<file path="src/rtl/regfile_wb_arbiter.sv">
// ============================================================================
// Module      : regfile_wb_arbiter
// Description : Round-robin arbiter that shares the register-file write port
//               between an ALU requester (req0) and a load requester (req1).
//               Uses a valid/ready handshake with one registered write stage.
//               Also drives read-hazard flags for the decode-stage rs/rt addresses.
//               Optional macro REGFILE_WB_BYPASS_EN adds forwarding outputs.
//               With the macro defined, an in-flight match raises fwd_x
//               instead of x_hazard.
// Revision    : 1.0 - initial release
// ============================================================================
`default_nettype none

module regfile_wb_arbiter #(
    parameter int DW = 32,
    parameter int AW = 5
) (
    input  logic          clk,
    input  logic          reset,
    input  logic          wb_stall,
    input  logic          req0_valid,
    input  logic [AW-1:0] req0_rd,
    input  logic [DW-1:0] req0_data,
    output logic          req0_ready,
    input  logic          req1_valid,
    input  logic [AW-1:0] req1_rd,
    input  logic [DW-1:0] req1_data,
    output logic          req1_ready,
    output logic          regwrite,
    output logic [AW-1:0] rd,
    output logic [DW-1:0] writedata,
    input  logic [AW-1:0] rs,
    input  logic [AW-1:0] rt,
`ifdef REGFILE_WB_BYPASS_EN
    output logic          fwd_a,
    output logic          fwd_b,
    output logic [DW-1:0] fwd_data,
`endif
    output logic          rs_hazard,
    output logic          rt_hazard
);

    localparam logic [AW-1:0] c_zero_reg = '0;

    // Index of the requester granted most recently; 1 at reset so req0 wins first.
    logic          r_last_grant;
    logic          r_regwrite;
    logic [AW-1:0] r_rd;
    logic [DW-1:0] r_writedata;

    logic          w_grant0;
    logic          w_grant1;

    // Round-robin grant: sole requester wins, contention goes to the one not granted last.
    always_comb begin
        w_grant0 = 1'b0;
        w_grant1 = 1'b0;
        if (!wb_stall) begin
            w_grant0 = req0_valid && (!req1_valid || r_last_grant);
            w_grant1 = req1_valid && (!req0_valid || !r_last_grant);
        end
    end

    assign req0_ready = w_grant0;
    assign req1_ready = w_grant1;

    // Write stage: capture the winning request; rd==0 writes are accepted but never enabled.
    always_ff @(posedge clk or posedge reset) begin
        if (reset) begin
            r_regwrite   <= 1'b0;
            r_rd         <= '0;
            r_writedata  <= '0;
            r_last_grant <= 1'b1;
        end else if (w_grant0) begin
            r_regwrite   <= (req0_rd != c_zero_reg);
            r_rd         <= req0_rd;
            r_writedata  <= req0_data;
            r_last_grant <= 1'b0;
        end else if (w_grant1) begin
            r_regwrite   <= (req1_rd != c_zero_reg);
            r_rd         <= req1_rd;
            r_writedata  <= req1_data;
            r_last_grant <= 1'b1;
        end else begin
            r_regwrite   <= 1'b0;
        end
    end

    assign regwrite  = r_regwrite;
    assign rd        = r_rd;
    assign writedata = r_writedata;

    // A requester that is transferring this cycle no longer counts as pending.
    function automatic logic pending_match(input logic [AW-1:0] addr);
        pending_match = (req0_valid && !w_grant0 && (req0_rd == addr)) ||
                        (req1_valid && !w_grant1 && (req1_rd == addr));
    endfunction

    function automatic logic inflight_match(input logic [AW-1:0] addr);
        inflight_match = r_regwrite && (r_rd == addr);
    endfunction

`ifdef REGFILE_WB_BYPASS_EN
    // In-flight writes are forwarded; only pending requests stall decode.
    always_comb begin
        fwd_a     = (rs != c_zero_reg) && inflight_match(rs);
        fwd_b     = (rt != c_zero_reg) && inflight_match(rt);
        fwd_data  = r_writedata;
        rs_hazard = (rs != c_zero_reg) && pending_match(rs);
        rt_hazard = (rt != c_zero_reg) && pending_match(rt);
    end
`else
    // Both pending and in-flight writes stall decode.
    always_comb begin
        rs_hazard = (rs != c_zero_reg) && (pending_match(rs) || inflight_match(rs));
        rt_hazard = (rt != c_zero_reg) && (pending_match(rt) || inflight_match(rt));
    end
`endif

endmodule

`default_nettype wire

</file>
<file path="config.mk">
export PLATFORM = asap7
export DESIGN_NAME = regfile_wb_arbiter
export DESIGN_NICKNAME = d
export VERILOG_FILES = /design/src/rtl/regfile_wb_arbiter.sv
export SDC_FILE = /design/constraint.sdc
export NUM_CORES = 1
export LEC_CHECK = 0
export BUFFER_PORTS_ARGS = -buffer_cell BUFx2_ASAP7_75t_R
export CAP_MARGIN = 15
export CELL_PAD_IN_SITES_DETAIL_PLACEMENT = 1
export CELL_PAD_IN_SITES_GLOBAL_PLACEMENT = 2
export CORE_ASPECT_RATIO = 0.9
export CORE_MARGIN = 0.75
export CORE_UTILIZATION = 27
export CORNER = BC
export DETAILED_ROUTE_END_ITERATION = 8
export MAX_ROUTING_LAYER = M5
export PLACE_DENSITY = 0.83
export SETUP_SLACK_MARGIN = 5.0
export SLEW_MARGIN = 10
export SYNTH_ARGS = -nofsm -noshare
export SYNTH_HDL_FRONTEND = slang
export SYNTH_SLANG_ARGS = --single-unit
</file>
<file path="constraint.sdc">
# times in ps, capacitances in fF
create_clock -name clk -period 150 [get_ports clk]
set_input_delay 7.5 -clock clk [delete_from_list [all_inputs] [get_ports clk]]
set_output_delay 7.5 -clock clk [all_outputs]
set_load 0.5 [all_outputs]
</file>
<file path="asap7_excerpts/config.mk">
# Excerpt of asap7/config.mk
# The design's config.mk overrides what is set with ?=.
export DONT_USE_CELLS          = *x1p*_ASAP7* *xp*_ASAP7*
export DONT_USE_CELLS          += SDF* ICG*
export MIN_ROUTING_LAYER       ?= M2
export MIN_CLK_ROUTING_LAYER   ?= M4
export MAX_ROUTING_LAYER       ?= M7
</file>
<file path="asap7_excerpts/tech.lef">
# Excerpt of asap7/lef/asap7_tech_1x_201209.lef
LAYER M2
  TYPE ROUTING ;
  DIRECTION HORIZONTAL ;
  WIDTH 0.018 ;
  PITCH 0.045 0.036 ;
END M2
LAYER M3
  TYPE ROUTING ;
  DIRECTION VERTICAL ;
  PITCH 0.036 ;
  WIDTH 0.018 ;
END M3
LAYER M4
  TYPE ROUTING ;
  DIRECTION HORIZONTAL ;
  PITCH 0.048 ;
  WIDTH 0.024 ;
END M4
LAYER M5
  TYPE ROUTING ;
  DIRECTION VERTICAL ;
  PITCH 0.048 ;
  WIDTH 0.024 ;
END M5
LAYER M6
  TYPE ROUTING ;
  DIRECTION HORIZONTAL ;
  PITCH 0.064 ;
  WIDTH 0.032 ;
END M6
LAYER M7
  TYPE ROUTING ;
  DIRECTION VERTICAL ;
  PITCH 0.064 ;
  WIDTH 0.032 ;
  TYPE ROUTING ;
  DIRECTION VERTICAL ;
END M7
# Excerpt of asap7/lef/asap7sc7p5t_28_R_1x_220121a.lef
SITE asap7sc7p5t
  CLASS CORE ;
  SIZE 0.054 BY 0.270 ;
END asap7sc7p5t
</file>
<file path="asap7_excerpts/setRC.tcl">
# Excerpt of asap7/setRC.tcl
# kohm/um and fF/um, for estimates until the routed wires are extracted.
set_layer_rc -layer M2 -resistance 4.62311E-02 -capacitance 1.84542E-01
set_layer_rc -layer M3 -resistance 3.63251E-02 -capacitance 1.53955E-01
set_layer_rc -layer M4 -resistance 2.03083E-02 -capacitance 1.89434E-01
set_layer_rc -layer M5 -resistance 1.93005E-02 -capacitance 1.71593E-01
set_layer_rc -layer M6 -resistance 1.18619E-02 -capacitance 1.76146E-01
set_layer_rc -layer M7 -resistance 1.25311E-02 -capacitance 1.47030E-01
set_wire_rc -signal -resistance 3.23151E-02 -capacitance 1.73323E-01
set_wire_rc -clock -resistance 5.13971E-02 -capacitance 1.44549E-01
</file>
<file path="asap7_excerpts/cells.lib">
/* Excerpt of the cell library that the flow read, with its values unchanged. It holds, for a
   selection of cell families, the type with the most instances after synthesis of run 1. Some cells
   of the worst setup path after synthesis of run 1 are included. Some of that path's arcs have
   their delay table, in full. Further tables are examples, with their first few index points only.
   Units and nominal conditions, the same in each file, are given once. Other cells, attributes and
   tables are omitted. */
/* asap7/lib/NLDM/asap7sc7p5t_AO_RVT_FF_nldm_211120.lib.gz */
library (asap7sc7p5t_AO_RVT_FF_nldm_211120) {
  delay_model : table_lookup;
  capacitive_load_unit (1,ff);
  leakage_power_unit : "1pW";
  time_unit : "1ps";
  voltage_unit : "1V";
  nom_temperature : 0;
  nom_voltage : 0.77;
  operating_conditions (PVT_0P77V_0C) {
    process : 1;
    temperature : 0;
    voltage : 0.77;
  }
  power_lut_template (power_template_7x7_x1) {
    variable_1 : input_transition_time;
    variable_2 : total_output_net_capacitance;
  }
  cell (AO21x1_ASAP7_75t_R) {
    area : 0.08748;
    leakage_power () {
      value : 82.0151;
    }
    pin (Y) {
      direction : output;
      function : "(A1 * A2) + (B)";
      internal_power () {
        related_pin : "B";
        when : "(!A1 * !A2)";
        rise_power (power_template_7x7_x1) {
          index_1 ("5, 10");
          index_2 ("0.72, 1.44");
          values ( \
            "0.124563, 0.130423", \
            "0.118582, 0.123404" \
          );
        }
      }
    }
    pin (A1) {
      direction : input;
      capacitance : 0.620008;
    }
    pin (A2) {
      direction : input;
      capacitance : 0.634173;
    }
    pin (B) {
      direction : input;
      capacitance : 0.634463;
    }
  }
}
/* asap7/lib/NLDM/asap7sc7p5t_INVBUF_RVT_FF_nldm_220122.lib.gz */
library (asap7sc7p5t_INVBUF_RVT_FF_nldm_211120) {
  cell (INVx1_ASAP7_75t_R) {
    area : 0.04374;
    leakage_power () {
      value : 32.6162;
    }
    pin (Y) {
      direction : output;
      function : "!A";
    }
    pin (A) {
      direction : input;
      capacitance : 0.683716;
    }
  }
}
/* asap7/lib/NLDM/asap7sc7p5t_OA_RVT_FF_nldm_211120.lib.gz */
library (asap7sc7p5t_OA_RVT_FF_nldm_211120) {
  lu_table_template (delay_template_7x7_x1) {
    variable_1 : input_net_transition;
    variable_2 : total_output_net_capacitance;
  }
  cell (OA21x2_ASAP7_75t_R) {
    area : 0.10206;
    pin (Y) {
      direction : output;
      function : "(A1 * B) + (A2 * B)";
      timing () {
        related_pin : "A2";
        timing_sense : positive_unate;
        timing_type : combinational;
        cell_rise (delay_template_7x7_x1) {
          index_1 ("5, 10, 20, 40, 80, 160, 320");
          index_2 ("1.44, 2.88, 5.76, 11.52, 23.04, 46.08, 92.16");
          values ( \
            "15.2143, 17.7537, 22.1247, 30.0631, 45.4002, 75.8248, 136.576", \
            "16.5926, 19.1316, 23.4977, 31.4478, 46.7988, 77.2226, 137.975", \
            "19.3188, 21.8512, 26.2193, 34.1652, 49.5141, 79.9477, 140.704", \
            "23.0486, 25.6471, 30.0836, 38.1596, 53.4996, 83.9296, 144.691", \
            "27.9889, 30.6304, 35.08, 43.1209, 58.5988, 89.0958, 149.844", \
            "34.1235, 36.9987, 41.5767, 49.6588, 64.9275, 95.4723, 156.282", \
            "41.4966, 44.7201, 49.645, 57.9895, 73.3779, 103.632, 164.604" \
          );
        }
      }
    }
    pin (A1) {
      direction : input;
      capacitance : 0.618357;
    }
    pin (A2) {
      direction : input;
      capacitance : 0.64849;
    }
    pin (B) {
      direction : input;
      capacitance : 0.636321;
    }
  }
}
/* asap7/lib/NLDM/asap7sc7p5t_SEQ_RVT_FF_nldm_220123.lib */
library (asap7sc7p5t_SEQ_RVT_FF_nldm_220123) {
  lu_table_template (delay_template_7x7) {
    variable_1 : input_net_transition;
    variable_2 : total_output_net_capacitance;
  }
  power_lut_template (passive_power_template_7x1) {
    variable_1 : input_transition_time;
  }
  cell (DFFASRHQNx1_ASAP7_75t_R) {
    area : 0.37908;
    leakage_power () {
      value : 190.671;
    }
    pin (QN) {
      direction : output;
      function : "IQN";
      timing () {
        related_pin : "CLK";
        timing_sense : non_unate;
        timing_type : rising_edge;
        cell_fall (delay_template_7x7) {
          index_1 ("5, 10, 20, 40, 80, 160, 320");
          index_2 ("0.72, 1.44, 2.88, 5.76, 11.52, 23.04, 46.08");
          values ( \
            "36.5224, 40.4407, 46.7566, 56.3899, 71.9257, 99.6584, 153.253", \
            "38.0546, 41.9779, 48.2945, 57.9249, 73.4601, 101.169, 154.744", \
            "40.8568, 44.7739, 51.0991, 60.73, 76.2625, 103.966, 157.508", \
            "45.0069, 48.9207, 55.2367, 64.8754, 80.4174, 108.155, 161.747", \
            "50.5199, 54.4289, 60.7485, 70.3828, 85.9414, 113.695, 167.257", \
            "57.7569, 61.6462, 67.9493, 77.5765, 93.1119, 120.851, 174.49", \
            "66.8251, 70.6945, 76.9778, 86.5942, 102.135, 129.85, 183.41" \
          );
        }
      }
    }
    pin (CLK) {
      direction : input;
      capacitance : 0.503152;
      internal_power () {
        when : "(!D * !RESETN * !SETN * !QN)";
        rise_power (passive_power_template_7x1) {
          index_1 ("5, 10");
          values ( \
            "0.3345, 0.32966" \
          );
        }
      }
    }
    pin (D) {
      direction : input;
      capacitance : 0.623429;
    }
    pin (RESETN) {
      direction : input;
      capacitance : 0.802909;
    }
    pin (SETN) {
      direction : input;
      capacitance : 1.16446;
    }
    ff (IQN,IQNN) {
      clear : "!SETN";
      clocked_on : "CLK";
      next_state : "!D";
      preset : "!RESETN";
    }
  }
}
</file>
### Use of the excerpt's cells after synthesis of run 1

Instances and area:

| cell type | number | area (um^2) |
|---|---|---|
| INVx1 | 43 | 1.881 |
| AO21x1 | 40 | 3.499 |
| DFFASRHQNx1 | 39 | 14.784 |
| OA21x2 | 38 | 3.878 |
| other types (19) | 138 | 14.944 |
| all cells | 298 | 38.987 |

### Worst setup path after synthesis of run 1, arc by arc

No wires, ideal clock.

| launch | value |
|---|---|
| kind | register to register |
| clock arrival at the launching flip-flop | 0.0 ps |

Arc by arc:

| cell type | timing arc | transitions | input transition (ps) | load (fF) | cell delay (ps) |
|---|---|---|---|---|---|
| DFFASRHQNx1 | CLK -> QN | rise -> fall | 0.0 | 1.24 | 37.8 |
| AND2x2 | A -> Y | fall -> fall | 17.7 | 0.65 | 17.8 |
| OR3x1 | C -> Y | fall -> fall | 5.6 | 1.33 | 22.0 |
| BUFx6f | A -> Y | fall -> fall | 11.6 | 8.04 | 16.6 |
| INVx6 | A -> Y | fall -> rise | 10.3 | 7.18 | 8.1 |
| BUFx6f | A -> Y | rise -> rise | 10.2 | 5.76 | 14.5 |
| AND2x2 | B -> Y | rise -> rise | 9.1 | 0.63 | 14.3 |
| AO21x1 | B -> Y | rise -> rise | 6.1 | 0.65 | 10.4 |
| OA21x2 | A2 -> Y | rise -> rise | 7.8 | 0.62 | 14.5 |

| at the end point | value |
|---|---|
| arrival | 156.1 ps |
| data required time | 135.3 ps |
| slack | -20.8 ps |

==> results.ini, run 1 <==
[sta]
relSlewSlack = 0.7766
timing.fmax_ghz = 4.766
whs_ps = 0.3363
period_needed_ps = 209.8
worst_pin_slew_ps = 71.48
worst_clock_skew_ps = 2.067
maxSlewViolCount = 0
rsz0062_at_grt = true
worst_slack_ps = -59.81
finalHoldViolations = 0
fin_crit_sh = 1.399
final-setup-viol-count = 43

[detailed_routing]
wl_m3_um = 565
vias = 3631
drtIter0Drc = 75
wl_m4_um = 106
ant_nets = 0
drt_first_pass_iters = 3
drc = 0
routed_via_density = 5.718
wl_per_cell_um = 1.835
wl_m2_um = 441
wl_um = 1165

[power_and_ir_drop]
leakage_nw = 38.24
peakVddDrop_mv = 5.623
power_mw = 1.292
power_density_nw_per_um2 = 20580

[global_route]
grt_max_degree = 26
grt_pass1_wl_um = 1820
grt_pass1_vias = 3812
grt_overflow = 0
grt_busiest_layer = M2
m4_usage = 0.02832
use_m3 = 0.1599
m2_usage = 0.1709
grt_use_total = 0.1017

[setup_path]
ff2ff_setup_slack_ps = -49
cp-end-kind = output pin
crit_required_ps = 143
start_kind = register
rr_worst_depth = 9
path_class = reg2out
path_max_fanout = 3
r2r_start = r_last_grant$_DFFE_PP1P_
reg2reg_to = writedata[27]$_DFFE_PP0P_
critPathArrivalTime_ps = 202

[cells_and_area]
fill_cells = 971
area_growth_pct = 61.03
fin_util = 0.4488
num-nets-final = 641
diodes = 0
drive_above_1_share = 0.6221
stdcell_count = 635

[floorplanning]
die_y_um = 12.90
ios = 131
die_x_um = 14.17
fp.dieArea_um2 = 182.7
rows = 41
coreArea_um2 = 139.9
floorplan.initialDensity = 0.2787

[placement]
gp_congestion = 0.5911
dp.cells = 556
numPortBuffers = 130
hpwl_um = 822

[synth]
synth_flop_cell = DFFASRHQNx1
ys_seq_elements = 39
synthTopCellsByArea = DFFASRHQNx1 38%, OA21x2 9.9%, AO21x1 9.0%, XNOR2x2 8.2%, NAND2x1 7.6%
syn_area_um2 = 38.99
synth_cell_types = 23
yosysTopAreaCell = DFFASRHQNx1
avgSynthCellArea_um2 = 0.1308
synth_warnings = 1
synth-async-reset-ratio = 1.000
yosys.area.top_type_share = 0.3792
ys_seq_area_frac = 0.3792
synthCells = 298

[worst_hold_path]
min_path_type = in2reg
holdPathEnd = writedata[7]$_DFFE_PP0P_
min_from = req0_data[7]
holdPathStages = 4

[cts]
h-tree-depth = 2
cts_buffers = 5
clockRootBuffer = BUFx4
clock_latency_ps = 41
cts_tree = built
clock-sinks = 39
clk_pin_slew_ps = 19
ctsLongestPathBuffers = 2

[run_status]
violations = setup timing
outcome = finished, violations left

[job]
cap_viol_max_count = 0

==> registers in the layout (all words and copies together), names as in the netlist <==
register	cells
r_last_grant	1
writedata	32
regwrite	1
rd	5
==> cells in the mapped netlist, types with 2 or more instances <==
library cell / count
OR4x1: 3
INVx1: 43
OR5x1: 4
AO21x1: 40
BUFx6f: 4
BUFx2: 11
OR3x1: 2
AND2x2: 33
XNOR2x2: 20
OA21x2: 38
AND4x1: 3
XOR2x2: 9
AND3x1: 4
AO22x1: 4
NAND2x1: 34
DFFASRHQNx1: 39
==> how the worst max path moves through the flow <==
stage	from	end	slack [ps]
2_1_floorplan	r_last_grant$_DFFE_PP1P_	writedata[0]$_DFFE_PP0P_	-19
3_5_place_dp	r_last_grant$_DFFE_PP1P_	writedata[27]$_DFFE_PP0P_	-33
3_3_place_gp	r_last_grant$_DFFE_PP1P_	writedata[27]$_DFFE_PP0P_	-30
5_1_grt	r_last_grant$_DFFE_PP1P_	rt_hazard	-66
6_report	r_last_grant$_DFFE_PP1P_	rt_hazard	-60
4_1_cts	rd[0]$_DFFE_PP0P_	rt_hazard	-63
==> power by group <==
part / switching [mW] / internal (mW)
registers: 0.0446 / 0.410
logic: 0.209 / 0.349
clock network: 0.136 / 0.144
total: 0.389 / 0.903
==> logic make-up after synthesis <==
family                    count (synthesis)  share of synthesized area
buffers and inverters                    60                    0.09349
AOI/OAI and AO/OA                        83                     0.2064
other                                     1                   0.001122
xor gates and xnor gates                 29                     0.1193
DFF                                      39                     0.3792
and+or+nand+nor                          86                     0.2004
==> final cells by class <==
class	count	area, µm²	share of cell area
multi-input cells	198	22.47	0.3579
repair buffers	222	18.12	0.2887
clock buffers	7	0.8602	0.01370
flip-flops and latches	39	14.78	0.2355
inverters	44	2.027	0.03228
tie cells	39	1.706	0.02717
clock inverters	1	0.08748	0.001393
repair inverters	3	0.3353	0.005341
well taps	82	2.391	0.03809
==> stage by stage <==
stage / setup slack, ps / TNS, ps / instance area, µm²
floorplan: -19.35 / -636.3 / 40.77
global placement: -29.70 / -1078 / 53.39
CTS: -62.92 / -1591 / 60.26
detailed placement: -32.78 / -1175 / 53.39
finish: -59.81 / -1837 / 62.78
global route: -66.31 / -2043 / 62.78
==> critical path: stages (launching register included) <==
cell	delay (ps)
DFFASRHQNx1	44
AND2x2	17
OR3x2	29
BUFx6f	17
INVx6	6
OR4x1	12
NAND2x1	7
OA21x2	17
BUFx3	12
==> repair_timing <==
action	CTS	global route
gates cloned	4	0
hold buffers	48	8
gates resized for setup	33	39
setup buffers	8	6
pin swaps	12	32
endpoints found under the setup margin	43	43
endpoints found under the hold margin	76	8
==> cells in the final DEF, fill, tap and decap left out <==
cell         instances
AO21x1              39
AND3x1               4
INVx4                1
XNOR2x2             20
BUFx3               24
OR2x2                1
DFFASRHQNx1         39
OR3x1                1
OR5x1                4
INVx1               42
BUFx6f              14
NAND2x1             34
AND2x2               1
AND2x4              32
BUFx8                2
AND5x1               1
OR3x2                1
OA21x2              38
INVx3                1
INVx6                3
OR4x1                3
BUFx2              181
NOR2x2               1
XOR2x2               9
TIEHIx1             39
AO21x2               1
BUFx12f              3
INVx5                1
AO22x2               5
AND4x1               3
BUFx4                5
==> metal layers <==
layer	part of all wire	vias to the layer above
M5	0.044	0
M7	0	-
M6	0	0
M4	0.091	68
M1	-	1422
M2	0.38	1933
M3	0.48	208
No activity file was read; power rests on OpenSTA's default activity.
==> run 2, diff against run 1 <==
--- a/config.mk
+++ b/config.mk
@@ -16,6 +16,7 @@
 export DETAILED_ROUTE_END_ITERATION = 8
 export MAX_ROUTING_LAYER = M5
 export PLACE_DENSITY = 0.83
+export RECOVER_POWER = 100
 export SETUP_SLACK_MARGIN = 5.0
 export SLEW_MARGIN = 10
 export SYNTH_ARGS = -nofsm -noshare
==> run 2 against run 1 <==
Effect of this change:
- the flow still finishes with violations (setup timing)
- fmax is the same
- cell count is the same
- via count is the same
- worst setup slack is the same
- die area is the same
- clock-buffer cell count is the same
- total power is essentially flat
- critical path depth is the same
- register-to-register slack is essentially flat
- clock skew is the same
- routed wire length is the same
- worst hold slack is the same
- critical path type unchanged
==> results.ini, run 2 (synthesis gave the netlist of run 1 again) <==
[run_status]
outcome = finished, violations left
violations = setup timing

[placement]
numPortBuffers = 130
placed_cell_area_um2 = 53.39
pre_cts_ws_ps = -32.78
gp_congestion = 0.5911
hpwl_um = 822
dp.cells = 556

[detailed_routing]
drt_first_pass_iters = 3
routed_via_density = 5.718
wl_m4_um = 106
drc = 0
wl_um = 1165
vias = 3631
wl_per_cell_um = 1.835
wl_m2_um = 441
drtIter0Drc = 69
wl_m3_um = 565
ant_nets = 0

[floorplanning]
ios = 131
die_y_um = 12.90
fp.dieArea_um2 = 182.7
rows = 41
floorplan.initialDensity = 0.2787
coreArea_um2 = 139.9
die_x_um = 14.17

[setup_path]
reg2reg_to = writedata[27]$_DFFE_PP0P_
crit_chain = AND2x2, OR3x2, BUFx6f, INVx6, OR4x1, NAND2x1, OA21x2, BUFx3
start_kind = register
worst_path_largest_cell_delay_ps = 44
crit_buf_inv = 3
ff2ff_setup_slack_ps = -49
r2r_start = r_last_grant$_DFFE_PP1P_
slowest_stage = DFFASRHQNx1
path_class = reg2out
path_max_fanout = 3
crit_required_ps = 143
cp-end-kind = output pin
rr_worst_depth = 9
critPathArrivalTime_ps = 202
cpLargestDelayFamily = simple AND/OR/NAND/NOR gates

[global_route]
grt_max_degree = 26
grt_overflow = 0
grt_pass1_wl_um = 1820
grt_use_total = 0.1017
grt_pass1_vias = 3812

[sta]
worst_pin_slew_ps = 93.86
worst_clock_skew_ps = 2.067
final-setup-viol-count = 43
whs_ps = 0.3363
fin_setup_tns_ps = -1837
fin_crit_sh = 1.399
finalHoldViolations = 0
period_needed_ps = 209.8
rsz0062_at_grt = true
timing.fmax_ghz = 4.766
worst_slack_ps = -59.81
relSlewSlack = 0.7067
maxSlewViolCount = 0

[power_and_ir_drop]
power_frac_comb = 0.432
leakage_nw = 38.20
power_mw = 1.292
power_density_nw_per_um2 = 20580
switchingPower_mw = 0.3893
p_clk_frac = 0.217
p_sw_frac = 0.3014
p_int_mw = 0.9022
peakVddDrop_mv = 5.623
p_seq_frac = 0.352

[worst_hold_path]
min_from = req0_data[7]
holdPathStages = 4
holdPathEnd = writedata[7]$_DFFE_PP0P_
min_path_type = in2reg

[cells_and_area]
fin_util = 0.4486
num-nets-final = 641
largest_reg_flops = 32
drive_above_1_share = 0.6221
final_area_um2 = 62.75
mostFrequentLayoutCell = BUFx2
final_cell_mix = 183 x BUFx2, 42 x INVx1, 39 x AO21x1, 39 x DFFASRHQNx1, 39 x TIEHIx1
stdcell_count = 635
diodes = 0
area_growth_pct = 60.96

[cts]
cts_tree = built
ctsLongestPathBuffers = 2
cts_buffers = 5
clock-sinks = 39
clockRootBuffer = BUFx4
clk_pin_slew_ps = 19
h-tree-depth = 2
clock_latency_ps = 41

[job]
cap_viol_max_count = 0

run 2: cell count changes in the layout (fill, tap and decap cells not counted):
cell and delta:
BUFx2 +2, BUFx3 -2
run 2: timing repair:
item,CTS,global route
setup buffers,8,6
endpoints found under the setup margin,43,43
hold endpoints to repair,76,8
resized for setup,33,39
pin swaps,12,32
hold buffers,48,8
gates cloned,4,0
run 2: metal layers:
metal	GRT usage	share of wire	vias up
M5	0.02060	0.044	0
M4	0.02832	0.091	68
M6	-	0	0
M2	0.1709	0.38	1933
M7	-	0	-
M3	0.1599	0.48	208
M1	-	-	1422
run 2: final cells by class:
type | instances | area, µm²
timing repair inverter | 3 | 0.3353
clock inverter | 1 | 0.08748
clock buffer | 7 | 0.8602
timing repair buffer | 222 | 18.09
sequential | 39 | 14.78
inverter | 44 | 2.027
fill | 971 | 77.13
tap | 82 | 2.391
tie | 39 | 1.706
multi-input combinational | 198 | 22.47
run 2: power groups by stage:
stage | registers (mW) | clock network, mW | logic, mW
after global routing | 0.458 | 0.299 | 0.585
after floorplan | 0.460 | 0 | 0.299
after CTS | 0.454 | 0.288 | 0.532
after global placement | 0.462 | 0 | 0.469
final | 0.454 | 0.280 | 0.557
after detailed placement | 0.463 | 0 | 0.473
run 2: worst max-delay path by stage:
stage                             start                        end  cells after the start
6_report       r_last_grant$_DFFE_PP1P_                  rt_hazard                      8
5_1_grt        r_last_grant$_DFFE_PP1P_                  rt_hazard                      8
4_1_cts               rd[0]$_DFFE_PP0P_                  rt_hazard                      6
3_5_place_dp   r_last_grant$_DFFE_PP1P_  writedata[27]$_DFFE_PP0P_                      6
3_3_place_gp   r_last_grant$_DFFE_PP1P_  writedata[27]$_DFFE_PP0P_                      6
2_1_floorplan  r_last_grant$_DFFE_PP1P_   writedata[0]$_DFFE_PP0P_                      8
run 2: worst register-to-register path: cells and delay by family (launching register included):
family	cells	stage delay, ps
flops	1	44
buf+inv	4	51
compound gates	2	28
simple gates	3	64
==> run 3, diff against run 2 <==
--- a/config.mk
+++ b/config.mk
@@ -17,7 +17,6 @@
 export MAX_ROUTING_LAYER = M5
 export PLACE_DENSITY = 0.83
 export RECOVER_POWER = 100
-export SETUP_SLACK_MARGIN = 5.0
 export SLEW_MARGIN = 10
 export SYNTH_ARGS = -nofsm -noshare
 export SYNTH_HDL_FRONTEND = slang
==> constraint.sdc (replaced) <==
# times in ps, capacitances in fF
create_clock -name clk -period 150 [get_ports clk]
set_input_delay 22.5 -clock clk [delete_from_list [all_inputs] [get_ports clk]]
set_output_delay 22.5 -clock clk [all_outputs]
set_load 0.5 [all_outputs]
==> run 3 against run 2 <==
Effect of this change:
- the flow still finishes with violations (setup timing)
- utilization is 2.0 points lower
- sequential share of layout area is 1.1 points higher
- clock power down 1%
- critical endpoint unchanged
==> results.ini, run 3 (synthesis gave the netlist of run 1 again) <==
[floorplanning]
coreArea_um2 = 139.9
die_x_um = 14.17
die_y_um = 12.90
rows = 41
floorplan.initialDensity = 0.2787
ios = 131
fp.dieArea_um2 = 182.7

[setup_path]
start_kind = register
r2r_start = r_last_grant$_DFFE_PP1P_
crit_start = rd[1]$_DFFE_PP0P_
path_class = reg2out
critPathArrivalTime_ps = 204
crit_required_ps = 128
path_max_fanout = 2
cp-end-kind = output pin

[sta]
worst_clock_skew_ps = 1.973
worst_pin_slew_ps = 66.19
whs_ps = 4.837
maxSlewViolCount = 0
final-setup-viol-count = 47
fin_crit_sh = 1.508
rsz0062_at_grt = true
period_needed_ps = 226.2
relSlewSlack = 0.7932
timing.fmax_ghz = 4.421
worst_slack_ps = -76.19
finalHoldViolations = 0

[detailed_routing]
drt_first_pass_iters = 2
ant_nets = 0
routed_via_density = 5.629
wl_um = 1088
vias = 3366
wl_per_cell_um = 1.819
drtIter0Drc = 42
drc = 0

[cells_and_area]
num-nets-final = 604
area_growth_pct = 53.78
largest_reg_flops = 32
diodes = 0
final_cell_mix = 126 x BUFx2, 44 x BUFx3, 39 x AO21x1, 39 x DFFASRHQNx1, 39 x TIEHIx1
drive_above_1_share = 0.6008
fill_cells = 945
final_area_um2 = 59.95
mostFrequentLayoutCell = BUFx2

[global_route]
grt_max_degree = 26
grt_busiest_layer = M2
grt_overflow = 0
m2_usage = 0.1659
m4_usage = 0.02655
grt_pass1_wl_um = 1680
grt_use_total = 0.09461
grt_pass1_vias = 3549
use_m3 = 0.1435

[cts]
ctsLongestPathBuffers = 2
cts_tree = built
cts_buffers = 5
clockRootBuffer = BUFx4
clock-sinks = 39
clk_pin_slew_ps = 18
clock_latency_ps = 41
h-tree-depth = 2

[placement]
pre_cts_ws_ps = -36.07
hpwl_um = 859.3
numPortBuffers = 130
gp_congestion = 0.5657
placed_cell_area_um2 = 55.67

[run_status]
violations = setup timing
outcome = finished, violations left

[job]
cap_viol_max_count = 0

[power_and_ir_drop]
leakage_nw = 36.33
power_density_nw_per_um2 = 21320
peakVddDrop_mv = 4.805

[worst_hold_path]
min_path_type = in2async

run 3: cell types whose count changed in the layout (fill, tap and decap cells not counted), sizes merged:
cell,change
BUF,-33
INV,-4
run 3: cell type report:
| class | count | area, µm² | share of cell area |
|---|---|---|---|
| multi-input combinational | 198 | 21.75 | 0.3628 |
| sequential | 39 | 14.78 | 0.2466 |
| timing repair buffer | 188 | 16.32 | 0.2721 |
| tie | 39 | 1.706 | 0.02845 |
| clock buffer | 8 | 0.9331 | 0.01556 |
| inverter | 44 | 2.070 | 0.03453 |
| tap | 82 | 2.391 | 0.03988 |
run 3: stage by stage:
step	utilization	instances	total power, mW	TNS, ps
after global placement	0.3980	574	0.9551	-1185
after floorplan	-	336	0.7584	-708.5
after detailed placement	0.3980	574	0.9598	-1295
after CTS	0.4196	592	1.270	-1569
after global routing	0.4286	598	1.326	-1962
final	0.4286	598	1.278	-1775
run 3: critical path, stage by stage, from the launching register on:
cell and delay [ps]:
DFFASRHQNx1 47, XNOR2x2 27, OR4x1 28, OR3x1 23, NAND2x1 9, OA21x2 16, BUFx3 11
run 3: repair_timing:
| item | in CTS | in global routing |
|---|---|---|
| gates resized for setup | 32 | 22 |
| endpoints found under the setup margin | 47 | 48 |
| hold endpoints to repair | 8 | 0 |
| setup buffers | 7 | 7 |
| pin swaps | 13 | 9 |
| hold buffers | 2 | 0 |
| gates cloned | 2 | 0 |
run 3: per-layer routing:
metal / vias to the layer above / share of wire / routed length, µm
M4: 63 / 0.082 / 89
M6: 0 / 0 / 0
M7: - / 0 / 0
M3: 179 / 0.46 / 502
M2: 1776 / 0.42 / 453
M1: 1348 / - / -
M5: 0 / 0.039 / 42
run 3: final timing paths:
check / end / slack [ps] / depth (start not counted)
max: rt_hazard / -76 / 6
min reg2reg: writedata[16]$_DFFE_PP0P_ / 48 / 2
min in group clk: writedata[20]$_DFFE_PP0P_ / 6 / 3
max in group asynchronous: writedata[10]$_DFFE_PP0P_ / 86 / 4
min: writedata[12]$_DFFE_PP0P_ / 5 / 3
max reg2reg: writedata[26]$_DFFE_PP0P_ / -49 / 9
run 3: report_power, final:
group | switching [mW] | total, mW | internal [mW]
Combinational | 0.202 | 0.548 | 0.346
Clock | 0.128 | 0.276 | 0.148
Sequential | 0.0441 | 0.454 | 0.410
Total | 0.374 | 1.28 | 0.904
